File: config.mk
export PLATFORM = asap7
export DESIGN_NAME = piece_queue_flat
export DESIGN_NICKNAME = d
export VERILOG_FILES = /design/src/rtl/tetris_pkg.sv /design/src/rtl/piece_queue_if.sv /design/src/rtl/piece_fifo.sv /design/src/rtl/piece_queue.sv /design/src/flat_wrapper.sv
export SDC_FILE = /design/constraint.sdc
export NUM_CORES = 1
export LEC_CHECK = 0
export ABC_AREA = 1
export BUFFER_PORTS_ARGS = -buffer_cell BUFx4_ASAP7_75t_R
export CORE_ASPECT_RATIO = 1.2
export CORE_MARGIN = 1.2
export CORE_UTILIZATION = 55
export CORNER = BC
export CTS_CLUSTER_DIAMETER = 15
export DETAILED_ROUTE_END_ITERATION = 10
export HOLD_SLACK_MARGIN = 15.0
export PLACE_DENSITY = 0.76
export SLEW_MARGIN = 20
export SYNTH_ARGS = -nofsm -noshare
export SYNTH_HDL_FRONTEND = slang
export SYNTH_HIERARCHICAL = 1
export SYNTH_MINIMUM_KEEP_SIZE = 0
export SYNTH_SLANG_ARGS = --single-unit
File: constraint.sdc
# times in ps, capacitances in fF
create_clock -name clk -period 376 [get_ports clk]
set_input_delay 37.6 -clock clk [delete_from_list [all_inputs] [get_ports clk]]
set_output_delay 37.6 -clock clk [all_outputs]
set_load 2 [all_outputs]
File: src/rtl/tetris_pkg.sv
`default_nettype none
// ============================================================================
// Module      : tetris_pkg
// Description : Shared tetromino types and widths for the piece pipeline.
// Revision    : 1.0 - initial release
// ============================================================================
package tetris_pkg;

    localparam int PIECE_W    = 3;
    localparam int NUM_PIECES = 7;

    typedef enum logic [PIECE_W-1:0] {
        I          = 3'd0,
        O          = 3'd1,
        T          = 3'd2,
        S          = 3'd3,
        Z          = 3'd4,
        J          = 3'd5,
        L          = 3'd6,
        PIECE_NONE = 3'd7
    } piece_t;

    function automatic logic is_piece(input logic [PIECE_W-1:0] v);
        return v != PIECE_NONE;
    endfunction

endpackage
`default_nettype wire

File: src/rtl/piece_queue_if.sv
`default_nettype none
// ============================================================================
// Module      : piece_queue_if
// Description : LFSR sample / pop inputs and head / preview outputs of the queue.
// Revision    : 1.0 - initial release
// ============================================================================
interface piece_queue_if #(
    parameter int DEPTH = 4
);
    import tetris_pkg::*;

    localparam int CNT_W = $clog2(DEPTH + 1);

    logic [PIECE_W-1:0]           lfsr_i;
    logic                         take_i;
    logic [PIECE_W-1:0]           piece_o;
    logic                         piece_valid_o;
    logic [PIECE_W*(DEPTH-1)-1:0] preview_o;
    logic [CNT_W-1:0]             count_o;

    modport master (
        output lfsr_i, take_i,
        input  piece_o, piece_valid_o, preview_o, count_o
    );

    modport slave (
        input  lfsr_i, take_i,
        output piece_o, piece_valid_o, preview_o, count_o
    );

endinterface
`default_nettype wire

File: src/rtl/piece_fifo.sv
`default_nettype none
// ============================================================================
// Module      : piece_fifo
// Description : Circular piece buffer with registered head and preview taps.
// Revision    : 1.0 - initial release
// ============================================================================
module piece_fifo
    import tetris_pkg::*;
#(
    parameter int DEPTH = 4,
    parameter int CNT_W = $clog2(DEPTH + 1)
) (
    input  wire logic                         clk,
    input  wire logic                         reset,
    input  wire logic                         push,
    input  wire logic [PIECE_W-1:0]           push_data,
    input  wire logic                         pop,
    output logic      [PIECE_W-1:0]           head,
    output logic                              head_valid,
    output logic      [PIECE_W*(DEPTH-1)-1:0] preview,
    output logic      [CNT_W-1:0]             count
);

    localparam int PTR_W = $clog2(DEPTH);

    logic [PIECE_W-1:0]           mem   [DEPTH];
    logic [PIECE_W-1:0]           mem_n [DEPTH];
    logic [PTR_W-1:0]             rd_ptr, wr_ptr, rd_n, wr_n;
    logic [CNT_W-1:0]             count_n;
    logic [PIECE_W-1:0]           head_n;
    logic [PIECE_W*(DEPTH-1)-1:0] preview_n;
    logic                         do_pop, do_push;

    function automatic logic [PTR_W-1:0] ptr_add(input logic [PTR_W-1:0] p, input int k);
        int s;
        s = int'(p) + k;
        if (s >= DEPTH) s = s - DEPTH;
        return PTR_W'(s);
    endfunction

    // Taps are computed from next state so head/preview are true flops.
    always_comb begin
        do_pop  = pop && (count != '0);
        do_push = push && ((count < CNT_W'(DEPTH)) || do_pop);
        mem_n   = mem;
        rd_n    = rd_ptr;
        wr_n    = wr_ptr;
        if (do_push) begin
            mem_n[wr_ptr] = push_data;
            wr_n          = ptr_add(wr_ptr, 1);
        end
        if (do_pop) rd_n = ptr_add(rd_ptr, 1);
        count_n   = count + CNT_W'(do_push) - CNT_W'(do_pop);
        head_n    = (count_n != '0) ? mem_n[rd_n] : '0;
        preview_n = '0;
        for (int k = 1; k < DEPTH; k++) begin
            if (CNT_W'(k) < count_n)
                preview_n[PIECE_W*(k-1) +: PIECE_W] = mem_n[ptr_add(rd_n, k)];
        end
    end

    always_ff @(posedge clk or posedge reset) begin
        if (reset) begin
            for (int k = 0; k < DEPTH; k++) mem[k] <= '0;
            rd_ptr     <= '0;
            wr_ptr     <= '0;
            count      <= '0;
            head       <= '0;
            head_valid <= 1'b0;
            preview    <= '0;
        end else begin
            mem        <= mem_n;
            rd_ptr     <= rd_n;
            wr_ptr     <= wr_n;
            count      <= count_n;
            head       <= head_n;
            head_valid <= (count_n != '0);
            preview    <= preview_n;
        end
    end

endmodule
`default_nettype wire

File: src/rtl/piece_queue.sv
`default_nettype none
// ============================================================================
// Module      : piece_queue
// Description : Filters raw LFSR samples into de-duplicated pieces and queues them.
// Revision    : 1.0 - initial release
// ============================================================================
module piece_queue
    import tetris_pkg::*;
#(
    parameter int DEPTH   = 4,
    parameter int REROLLS = 2
) (
    input  wire logic     clk,
    input  wire logic     reset,
    piece_queue_if.slave  q
);

    localparam int CNT_W = $clog2(DEPTH + 1);
    localparam int RR_W  = (REROLLS < 1) ? 1 : $clog2(REROLLS + 1);

    piece_t            last_accepted;
    logic [RR_W-1:0]   reroll_cnt;
    logic              push_en, is_valid, is_dup, accept, reject;

    always_comb begin
        push_en  = (q.count_o < CNT_W'(DEPTH)) || (q.take_i && q.piece_valid_o);
        is_valid = is_piece(q.lfsr_i);
        is_dup   = (q.lfsr_i == last_accepted) && (reroll_cnt < RR_W'(REROLLS));
        accept   = push_en && is_valid && !is_dup;
        reject   = push_en && is_valid && is_dup;
    end

    // Filter state only moves on cycles where a sample is actually evaluated.
    always_ff @(posedge clk or posedge reset) begin
        if (reset) begin
            last_accepted <= PIECE_NONE;
            reroll_cnt    <= '0;
        end else if (accept) begin
            last_accepted <= piece_t'(q.lfsr_i);
            reroll_cnt    <= '0;
        end else if (reject) begin
            reroll_cnt    <= reroll_cnt + RR_W'(1);
        end
    end

    piece_fifo #(
        .DEPTH (DEPTH),
        .CNT_W (CNT_W)
    ) u_fifo (
        .clk        (clk),
        .reset      (reset),
        .push       (accept),
        .push_data  (q.lfsr_i),
        .pop        (q.take_i),
        .head       (q.piece_o),
        .head_valid (q.piece_valid_o),
        .preview    (q.preview_o),
        .count      (q.count_o)
    );

endmodule
`default_nettype wire

File: src/flat_wrapper.sv
// flat-port wrapper written by rule: the top's interface ports become plain ports
module piece_queue_flat import tetris_pkg::*;
#(
    parameter int DEPTH   = 4,
    parameter int REROLLS = 2
)
  (clk, reset, q_lfsr_i, q_take_i, q_piece_o, q_piece_valid_o, q_preview_o, q_count_o);
  piece_queue_if #(.DEPTH(DEPTH)) q_i ();
  input  wire logic clk;
  input  wire logic reset;
  input wire logic [$bits(q_i.lfsr_i)-1:0] q_lfsr_i;
  input wire logic [$bits(q_i.take_i)-1:0] q_take_i;
  output wire logic [$bits(q_i.piece_o)-1:0] q_piece_o;
  output wire logic [$bits(q_i.piece_valid_o)-1:0] q_piece_valid_o;
  output wire logic [$bits(q_i.preview_o)-1:0] q_preview_o;
  output wire logic [$bits(q_i.count_o)-1:0] q_count_o;
  assign q_i.lfsr_i = q_lfsr_i;
  assign q_i.take_i = q_take_i;
  assign q_piece_o = q_i.piece_o;
  assign q_piece_valid_o = q_i.piece_valid_o;
  assign q_preview_o = q_i.preview_o;
  assign q_count_o = q_i.count_o;
  piece_queue #(.DEPTH(DEPTH), .REROLLS(REROLLS)) u_core (.clk(clk), .reset(reset), .q(q_i));
endmodule
==> key figures, run 1 <==
Outcome
  – Status: finished, final reports clean

Route
  – Drt first pass iters: 3
  – Post-route ant nets: 0
  – M3 routed WL: around 310 µm
  – Number of remaining DRC errors: 0
  – Via Count: roughly 2,100
  – WL final: approximately 570 µm
  – WL/cell: roughly 1.5 µm
  – Vias/cell: ~5.6
  – 1st-iter DRT viols: 20
  – Routed length on M4: approximately 31 µm
  – M2 WL: ~210 µm

STA
  – Final Max Slew Viols: 0
  – Sum Neg Setup Slack: 0 ps
  – Final setup viols: 0
  – Unrepaired setup endpoints after global routing: no
  – Peak Freq: between 2 and 3 GHz
  – Tmin final: roughly 340 ps
  – Rel. slew slack: between 30% and 40%
  – Final Hold Fails: 0
  – Tcrit/Tclk final: around 90%
  – Clock skew: between 3 and 4 ps
  – Slew @ Worst Pin: ~200 ps

Setup path
  – CP max FO: 6
  – Req. time, crit path: between 400 and 500 ps
  – Top cell by count, worst path: AOI21x1
  – Setup Crit Path Kind: reg -> reg
  – Setup crit start kind: register
  – CP cell instances: INVx2, NAND2x1, NAND2x2, AOI21x1, INVx1, AOI21x1, XOR2x2, OR2x2, FAx1, MAJx2, NOR2x1, INVx1, NOR2x1, AOI21x1
  – Worst EP arrival: about 370 ps
  – Slowest library cell on the worst path: DFFASRHQNx1
  – Peak per-stage delay on the critical path: around 59 ps
  – Worst Setup End Kind: register

Logic synthesis
  – Synth area leader: DFFASRHQNx1
  – Syn. warnings: 34
  – Synthesized instance count: 258
  – Count of different cell masters after synthesis: 25
  – Mean Syn Cell Area: between 0.1 and 0.15 µm²
  – Mapped Area: 34.00 µm²
  – Ranking of synthesized cells by area: DFFASRHQNx1 41%, NAND2x1 14%, OAI21x1 12%
  – Register area share after synthesis: 41.25%
  – #FFs+latches synth: 37
  – Share of the synthesized area in the top cell type: a little over 40%

Placement
  – Post-placement cell count: approximately 370
  – I/O Buffers: 21
  – GP Congestion: roughly 0.53
  – Post-DP HPWL: 452 µm

Floorplan
  – I/O pins: 22
  – Die W: 9.577 µm
  – Core area: approximately 60 µm²
  – Initial Util: between 50% and 60%
  – FP Rows: 31
  – Die area: ~110 µm²
  – Height of the chip: roughly 11 µm

Clock tree
  – Sink Count: 37
  – CTS Buf Count: 5
  – Postcts setup bufs: 0
  – CTS H-Tree Depth: 2
  – Clk root buf: BUFx2
  – Clock tree from TritonCTS: done
  – Reg clk slew, reported paths: ~23 ps
  – Maximum clock path buffer count: 2
  – Worst skew pair latency: 37 ps

Hold path
  – Worst hold path class: in -> async

Run
  – Max cap viols: 0

Final layout
  – Final net count: roughly 320
  – Diode count: 0
  – Area Growth Syn to Fin: 16.59%
  – Share of layout cells above drive strength 1: 15.51%
  – Non-Filler Instances: around 380

GRT
  – Vias in the first global route: between 1,500 and 2,000
  – First-pass GRT wire length: a little over 900 µm
  – Largest net degree at the start of global routing: 33
  – Overall routing resource usage: ~6.9%
  – Grt total ovfl: 0
## critical path: cells and delay by family, from the launching register on
family / cells / cell delay (ps)
flops: 1 / 59
xor+xnor: 1 / 27
compound gates: 3 / 51
buf+inv: 3 / 49
fa+ha+maj: 2 / 54
simple gates: 5 / 85
## per-layer routing
| layer | GRT usage [%] | up-vias | part of all wire (%) |
|---|---|---|---|
| M6 | 0 | 0 | 0 |
| M7 | 0 | - | 0 |
| M5 | 2.007 | 0 | 2.3 |
| M2 | 14.67 | 1175 | 37 |
| M1 | - | 847 | - |
| M4 | 1.740 | 18 | 5.5 |
| M3 | 15.08 | 75 | 55 |
## cells in the mapped netlist
master	n
BUFx3	1
INVx2	1
INVx3	1
BUFx6f	2
MAJx2	1
OAI21x1	34
XNOR2x1	2
NOR2x1	30
FAx1	1
OA21x2	1
NAND3x1	2
NOR2x2	1
DFFASRHQNx1	37
TIEHIx1	2
XNOR2x2	3
INVx4	1
OR2x2	1
AO21x1	7
BUFx2	3
AND2x2	1
AOI21x1	15
NAND2x2	1
XOR2x2	8
NAND2x1	53
INVx1	49
## per-stage QoR
| stage | setup WS (ps) | util (%) | area (µm²) | hold WS, ps |
|---|---|---|---|---|
| after floorplan | 22.40 | - | 35.53 | 35.23 |
| after global placement | 46.25 | 65.32 | 38.97 | 46.32 |
| after detailed placement | 39.47 | 65.32 | 38.97 | 46.70 |
| after CTS | 37.29 | 66.45 | 39.64 | 19.28 |
| after global routing | 21.92 | 66.45 | 39.64 | 18.71 |
| final | 35.89 | 66.45 | 39.64 | 20.63 |
## path summary, 6_finish.rpt
kind                       cells past startpoint                        to              startpoint  slack (ps)
min                                            3      u_core/reroll_cnt[1]                   reset          21
min in group clk                               3   u_core/last_accepted[0]             q_lfsr_i[0]          21
min reg2reg                                    3     u_core/u_fifo/mem[11]   u_core/u_fifo/mem[11]          46
max                                           14     u_core/u_fifo/head[2]  u_core/u_fifo/count[2]          36
max reg2reg                                   14     u_core/u_fifo/head[2]  u_core/u_fifo/count[2]          36
max in group asynchronous                      3  u_core/u_fifo/head_valid                   reset         278
## timing repair
item | 4_1_cts | 5_1_grt
endpoints found under the hold margin | 5 | 0
resized for setup | 0 | 0
hold buffers | 1 | 0
## flip-flops by register name, summed over array words and instances (netlist names)
name                      flops
u_core/u_fifo/head            3
u_core/last_accepted          3
u_core/u_fifo/mem            12
u_core/u_fifo/head_valid      1
u_core/u_fifo/preview         9
u_core/u_fifo/rd_ptr          2
u_core/reroll_cnt             2
u_core/u_fifo/count           3
u_core/u_fifo/wr_ptr          2
## kinds of logic after synthesis
logic type                 synth area share (%)
other                                    0.2573
and+or+nand+nor                           23.67
AOI/OAI and AO/OA                         18.91
DFF                                       41.25
adders and majority gates                0.9863
buffers and inverters                     8.705
xor gates and xnor gates                  6.218
## layout make-up
type / instances / area (µm²)
Fill cell: 357 / 20.02
Multi-Input combinational cell: 161 / 16.93
Sequential cell: 37 / 14.03
Inverter: 52 / 2.362
Timing Repair Buffer: 23 / 2.304
Tap cell: 62 / 1.808
Tie cell: 37 / 1.618
Clock buffer: 6 / 0.5978
## cell usage in the layout, fill, tap and decap left out, types with 2 or more instances in the layout
cell         count
INVx1           49
BUFx4           21
XOR2x2           8
NAND2x1         53
AO21x1           7
DFFASRHQNx1     37
BUFx2            6
XNOR2x2          3
AOI21x1         15
OAI21x1         34
NOR2x1          30
NAND3x1          2
XNOR2x1          2
TIEHIx1         37
Power of run 1 is left out: the tool's default activity adds up to more than one toggle a clock period on the data nets, which glitch-free logic cannot reach.
==> run 2, diff against run 1 <==
- GPL_TIMING_DRIVEN: default -> 0
==> key figures, run 2 (synthesis results as in run 1) <==
GRT
  – GR Util M4: 1.938% (was 1.740%)
  – Vias in the first global route: 2,046 (was 1,982)
  – Overall routing resource usage: 6.872% (was 6.934%)
  – Largest net degree at the start of global routing: 33 (unchanged)
  – M2 Use GR: 15.39% (was 14.67%)
  – Grt total ovfl: 0 (unchanged)
  – GR M3 Demand/Resource: 14.39% (was 15.08%)
  – Busiest grt layer: M2 (was M3)
  – First-pass GRT wire length: 938 µm (was 927 µm)

Final layout
  – Fillers: 359 (was 357)
  – Area of the multi-input gates: 16.93 µm² (unchanged)
  – Non-Filler Instances: 391 (was 378)
  – Most frequent cells in the layout: 53 x NAND2x1, 49 x INVx1, 37 x DFFASRHQNx1, 37 x TIEHIx1, 34 x OAI21x1 (unchanged)
  – Commonest non-fill, non-tap cell in the layout: NAND2x1 (unchanged)
  – Final net count: 335 (was 324)
  – Fin util: 68.33% (was 66.45%)
  – Largest register FFs: 12 (unchanged)
  – Register bank with the most flops: u_core/u_fifo/mem (unchanged)
  – Diode count: 0 (unchanged)
  – Area Growth Syn to Fin: 19.90% (was 16.59%)
  – Largest registers: u_core/u_fifo/mem (12), u_core/u_fifo/preview (9) (unchanged)
  – Share of layout cells above drive strength 1: 18.84% (was 15.51%)
  – FF/Latch Area: 14.03 µm² (unchanged)

Clock tree
  – Clk root buf: BUFx2 (unchanged)
  – Clock tree from TritonCTS: done (unchanged)
  – CTS Buf Count: 5 (unchanged)
  – Sink Count: 37 (unchanged)
  – Worst skew pair latency: 38 ps (was 37 ps)
  – Maximum clock path buffer count: 2 (unchanged)
  – Reg clk slew, reported paths: 26 ps (was 23 ps)
  – CTS H-Tree Depth: 2 (unchanged)

Run
  – Max cap viols: 0 (unchanged)

Setup path
  – R2R depth: 15 (was 14)
  – Worst r2r dst: u_core/u_fifo/head[1] (was u_core/u_fifo/head[2])
  – Reg2reg start: u_core/u_fifo/count[2] (unchanged)
  – Setup Crit Path Kind: reg -> reg (unchanged)
  – Worst EP arrival: 379 ps (was 366 ps)
  – Setup crit start kind: register (unchanged)
  – Req. time, crit path: 401 ps (was 402 ps)
  – Peak per-stage delay on the critical path: 49 ps (was 59 ps)
  – Reg2reg setup slack: 21 ps (was 36 ps)
  – Slowest library cell on the worst path: DFFASRHQNx1 (unchanged)
  – Top cell by count, worst path: AOI21x1 (unchanged)
  – CP cell instances: INVx2, NAND2x1, NAND2x2, AOI21x1, INVx1, AOI21x1, XOR2x2, OR2x2, FAx1, MAJx2, BUFx2, NOR2x1, INVx1, NOR2x1, AOI21x1 (was INVx2, NAND2x1, NAND2x2, AOI21x1, INVx1, AOI21x1, XOR2x2, OR2x2, FAx1, MAJx2, NOR2x1, INVx1, NOR2x1, AOI21x1)
  – Worst Setup End Kind: register (unchanged)
  – CP max FO: 6 (unchanged)

STA
  – Tmin final: 354.8 ps (was 340.1 ps)
  – Hold Worst Slack: 18.48 ps (was 20.63 ps)
  – Final setup viols: 0 (unchanged)
  – Final Hold Fails: 0 (unchanged)
  – Final Max Slew Viols: 0 (unchanged)
  – Clock skew: 3.598 ps (was 3.049 ps)
  – Peak Freq: 2.818 GHz (was 2.940 GHz)
  – Slew @ Worst Pin: 199.2 ps (was 201.6 ps)
  – Tcrit/Tclk final: 94.37% (was 90.45%)
  – Unrepaired setup endpoints after global routing: no (unchanged)
  – Rel. slew slack: 37.75% (was 36.99%)

Route
  – Post-route ant nets: 0 (unchanged)
  – WL final: 541 µm (was 567 µm)
  – Vias/cell: 5.570 (was 5.595)
  – 1st-iter DRT viols: 40 (was 20)
  – Via Count: 2,178 (was 2,115)
  – Number of remaining DRC errors: 0 (unchanged)
  – WL/cell: 1.384 µm (was 1.500 µm)
  – Drt first pass iters: 4 (was 3)

Floorplan
  – Die W: 9.577 µm (unchanged)
  – FP Rows: 31 (unchanged)
  – I/O pins: 22 (unchanged)
  – Die area: 105.5 µm² (unchanged)
  – Core area: 59.66 µm² (unchanged)
  – Initial Util: 56.99% (unchanged)
  – Height of the chip: 11.01 µm (unchanged)

Outcome
  – Status: finished, final reports clean (unchanged)

Hold path
  – Worst hold path class: in -> async (unchanged)

Placement
  – Post-DP HPWL: 424.1 µm (was 452 µm)
  – I/O Buffers: 21 (unchanged)
  – GP Congestion: 0.5604 (was 0.5349)
  – Post-placement cell count: 376 (was 371)
## run 2: changes by cell type in the layout (fill, tap and decap cells not counted)
cell | before | now
BUFx12 | 1 | 0
BUFx2 | 6 | 10
INVx3 | 1 | 2
BUFx6f | 0 | 2
BUFx8 | 0 | 1
BUFx3 | 1 | 7
## run 2: how the worst max path moves through the flow
stage                                      start                     to  slack [ps]  cells after the start
final                     u_core/u_fifo/count[2]  u_core/u_fifo/head[1]          21                     15
after global routing      u_core/u_fifo/count[2]  u_core/u_fifo/head[1]           5                     15
after CTS                 u_core/u_fifo/count[2]  u_core/u_fifo/head[1]           8                     15
after detailed placement  u_core/u_fifo/count[2]  u_core/u_fifo/head[2]          -4                     15
after global placement    u_core/u_fifo/count[2]  u_core/u_fifo/head[2]        -0.5                     15
after floorplan           u_core/u_fifo/count[2]  u_core/u_fifo/head[0]          22                     15
## run 2: through the flow
stage          area, µm²  TNS (ps)  worst slack [ps]
2_1_floorplan      35.53         0             22.40
3_3_place_gp       39.48   -0.4923           -0.4923
3_5_place_dp       39.48    -12.64            -4.417
4_1_cts            40.33         0             8.492
5_1_grt            40.77         0             5.355
6_report           40.77         0             21.15
## run 2: repair_timing
action                                 CTS  global route
setup buffers                            1             5
setup endpoints to repair                4             4
hold buffers                             1             0
pin swaps                                0             0
endpoints found under the hold margin    5             0
gates resized for setup                  0             0
## run 2: layout make-up
class,instances,area share (%)
multi-input cells,161,41.52
flip-flops and latches,37,34.41
repair buffers,28,6.724
inverters,52,5.794
well taps,62,4.435
tie cells,37,3.970
clock buffers,7,1.502
plain buffers,6,1.466
clock inverters,1,0.1788
## run 2: critical path: cells and delay by family, from the launching register on
kind                     cells  cell delay [ps]
adder cells (fa/ha/maj)      2               42
XOR/XNOR                     1               28
flip-flops                   1               49
AND/OR/NAND/NOR              5               84
AO/OA/AOI/OAI                3               63
buffers and inverters        4               71
## run 2: per-layer routing
| layer | up-vias | wire [µm] |
|---|---|---|
| M5 | 0 | 10 |
| M7 | - | 0 |
| M4 | 18 | 37 |
| M2 | 1197 | 200 |
| M3 | 93 | 293 |
| M6 | 0 | 0 |
| M1 | 870 | - |
Power of run 2 is left out for the same reason.
==> run 3, diff against run 2 <==
- CORE_ASPECT_RATIO: 1.2 -> 1.25
- CTS_BUF_LIST: default -> BUFx16f_ASAP7_75t_R
- REMOVE_ABC_BUFFERS: default -> 1
==> key figures, run 3 (synthesis results as in run 1) <==
Outcome
  – Status: finished, final reports clean (unchanged)

Route
  – WL/cell: 1.499 µm (was 1.384 µm)
  – Drt first pass iters: 2 (was 4)
  – Post-route ant nets: 0 (unchanged)
  – Via Count: 2,162 (was 2,178)
  – Number of remaining DRC errors: 0 (unchanged)
  – WL final: 574 µm (was 541 µm)
  – Vias/cell: 5.645 (was 5.570)
  – 1st-iter DRT viols: 51 (was 40)

Final layout
  – Final Cell Area: 41.00 µm² (was 40.77 µm²)
  – Final net count: 326 (was 335)
  – Register bank with the most flops: u_core/u_fifo/mem (unchanged)
  – Share of layout cells above drive strength 1: 15.99% (was 18.84%)
  – Largest register FFs: 12 (unchanged)
  – Diode count: 0 (unchanged)
  – Largest registers: u_core/u_fifo/mem (12), u_core/u_fifo/preview (9) (unchanged)
  – Fin util: 68.12% (was 68.33%)
  – Most frequent cells in the layout: 53 x NAND2x1, 50 x INVx1, 37 x DFFASRHQNx1, 37 x TIEHIx1, 34 x OAI21x1 (was 53 x NAND2x1, 49 x INVx1, 37 x DFFASRHQNx1, 37 x TIEHIx1, 34 x OAI21x1)
  – Area Growth Syn to Fin: 20.58% (was 19.90%)
  – Commonest non-fill, non-tap cell in the layout: NAND2x1 (unchanged)

Floorplan
  – I/O pins: 22 (unchanged)
  – Core area: 60.19 µm² (was 59.66 µm²)
  – Die W: 9.432 µm (was 9.577 µm)
  – Initial Util: 56.49% (was 56.99%)
  – FP Rows: 32 (was 31)
  – Height of the chip: 11.19 µm (was 11.01 µm)
  – Die area: 105.5 µm² (about the same)

Setup path
  – Reg2reg start: u_core/u_fifo/count[2] (unchanged)
  – Peak per-stage delay on the critical path: 56 ps (was 49 ps)
  – Buf+Inv Stages, Crit Path: 3 (was 4)
  – Delay-heaviest family, CP: simple AND/OR/NAND/NOR gates (unchanged)
  – Worst r2r dst: u_core/u_fifo/head[1] (unchanged)
  – Req. time, crit path: 393 ps (was 401 ps)
  – Crit path from: u_core/u_fifo/count[2] (unchanged)
  – CP max FO: 6 (unchanged)
  – Reg2reg setup slack: 19 ps (was 21 ps)
  – Worst EP arrival: 374 ps (was 379 ps)
  – R2R depth: 14 (was 15)
  – Setup crit start kind: register (unchanged)
  – Slowest library cell on the worst path: DFFASRHQNx1 (unchanged)
  – Worst Setup End Kind: register (unchanged)
  – Top cell by count, worst path: AOI21x1 (unchanged)
  – CP cell instances: INVx2, NAND2x1, NAND2x2, AOI21x1, INVx1, AOI21x1, XOR2x2, OR2x2, FAx1, MAJx2, NOR2x1, INVx1, NOR2x1, AOI21x1 (was INVx2, NAND2x1, NAND2x2, AOI21x1, INVx1, AOI21x1, XOR2x2, OR2x2, FAx1, MAJx2, BUFx2, NOR2x1, INVx1, NOR2x1, AOI21x1)
  – Setup Crit Path Kind: reg -> reg (unchanged)

Placement
  – Placed Area: 38.94 µm² (was 39.48 µm²)
  – Post-DP HPWL: 426.9 µm (was 424.1 µm)
  – GP Congestion: 0.5716 (was 0.5604)
  – I/O Buffers: 21 (unchanged)

STA
  – Slew @ Worst Pin: 206.9 ps (was 199.2 ps)
  – Hold Worst Slack: 19.40 ps (was 18.48 ps)
  – Clock skew: 2.676 ps (was 3.598 ps)
  – Final Max Slew Viols: 0 (unchanged)
  – Rel. slew slack: 35.34% (was 37.75%)
  – Peak Freq: 2.801 GHz (was 2.818 GHz)
  – Unrepaired setup endpoints after global routing: no (unchanged)
  – Tcrit/Tclk final: 94.96% (was 94.37%)
  – Sum Neg Setup Slack: 0 ps (unchanged)
  – Tmin final: 357.1 ps (was 354.8 ps)
  – Final Hold Fails: 0 (unchanged)
  – Final setup viols: 0 (unchanged)

Clock tree
  – Sink Count: 37 (unchanged)
  – CTS H-Tree Depth: 2 (unchanged)
  – CTS Buf Count: 5 (unchanged)
  – Maximum clock path buffer count: 2 (unchanged)
  – Clk root buf: BUFx16f (was BUFx2)
  – Worst skew pair latency: 32 ps (was 38 ps)
  – Hold_buf cts: 0 (was 1)
  – Reg clk slew, reported paths: 8 ps (was 26 ps)
  – Clock tree from TritonCTS: done (unchanged)

Hold path
  – Worst hold path class: in -> async (unchanged)

Run
  – Max cap viols: 0 (unchanged)

GRT
  – First-pass GRT wire length: 942 µm (was 938 µm)
  – Vias in the first global route: 2,012 (was 2,046)
  – Overall routing resource usage: 7.129% (was 6.872%)
  – Grt total ovfl: 0 (unchanged)
  – Largest net degree at the start of global routing: 33 (unchanged)
[run 3: cell count changes in the layout (fill, tap and decap cells not counted), sizes merged]
cell,delta
BUF,-11
INV,+1
[run 3: cell type report]
class,instances,area [µm²]
well taps,64,1.866
multi-input cells,161,16.93
clock inverters,2,0.1021
inverters,52,2.362
flip-flops and latches,37,14.03
repair buffers,25,2.493
fillers,353,19.19
tie cells,37,1.618
clock buffers,5,1.604
[run 3: worst reg2reg max path: cells and delay by family (launching register included)]
| kind | cells | stage delay [ps] |
|---|---|---|
| AO/OA/AOI/OAI | 3 | 62 |
| XOR/XNOR | 1 | 29 |
| adder cells (fa/ha/maj) | 2 | 54 |
| buffers and inverters | 3 | 54 |
| flip-flops | 1 | 56 |
| AND/OR/NAND/NOR | 5 | 89 |
[run 3: how the worst max path moves through the flow]
stage	depth (start not counted)	endpoint	slack, ps
floorplan	14	u_core/u_fifo/head[0]	33
global placement	14	u_core/u_fifo/head[2]	6
detailed placement	14	u_core/u_fifo/head[2]	4
CTS	14	u_core/u_fifo/head[2]	1
global route	14	u_core/u_fifo/head[2]	2
finish	14	u_core/u_fifo/head[1]	19
[run 3: what timing repair did]
item	4_1_cts	5_1_grt
gates resized for setup	0	0
setup buffers	0	4
endpoints found under the hold margin	0	0
endpoints found under the setup margin	0	4
[run 3: per-layer routing]
metal  track usage, %  share of wire [%]  wire (µm)
M3              15.84                 55        317
M4              1.437                5.7         33
M6                  0                  0          0
M7                  0                  0          0
M5              2.198                2.8         16
M2              14.90                 36        207
[run 3: through the flow]
stage / worst slack [ps] / std cells
after floorplan: 33.42 / 287
after global placement: 5.969 / 372
after detailed placement: 4.216 / 372
after CTS: 1.010 / 379
after global routing: 1.719 / 383
final: 18.93 / 383
Power of run 3 is left out for the same reason.
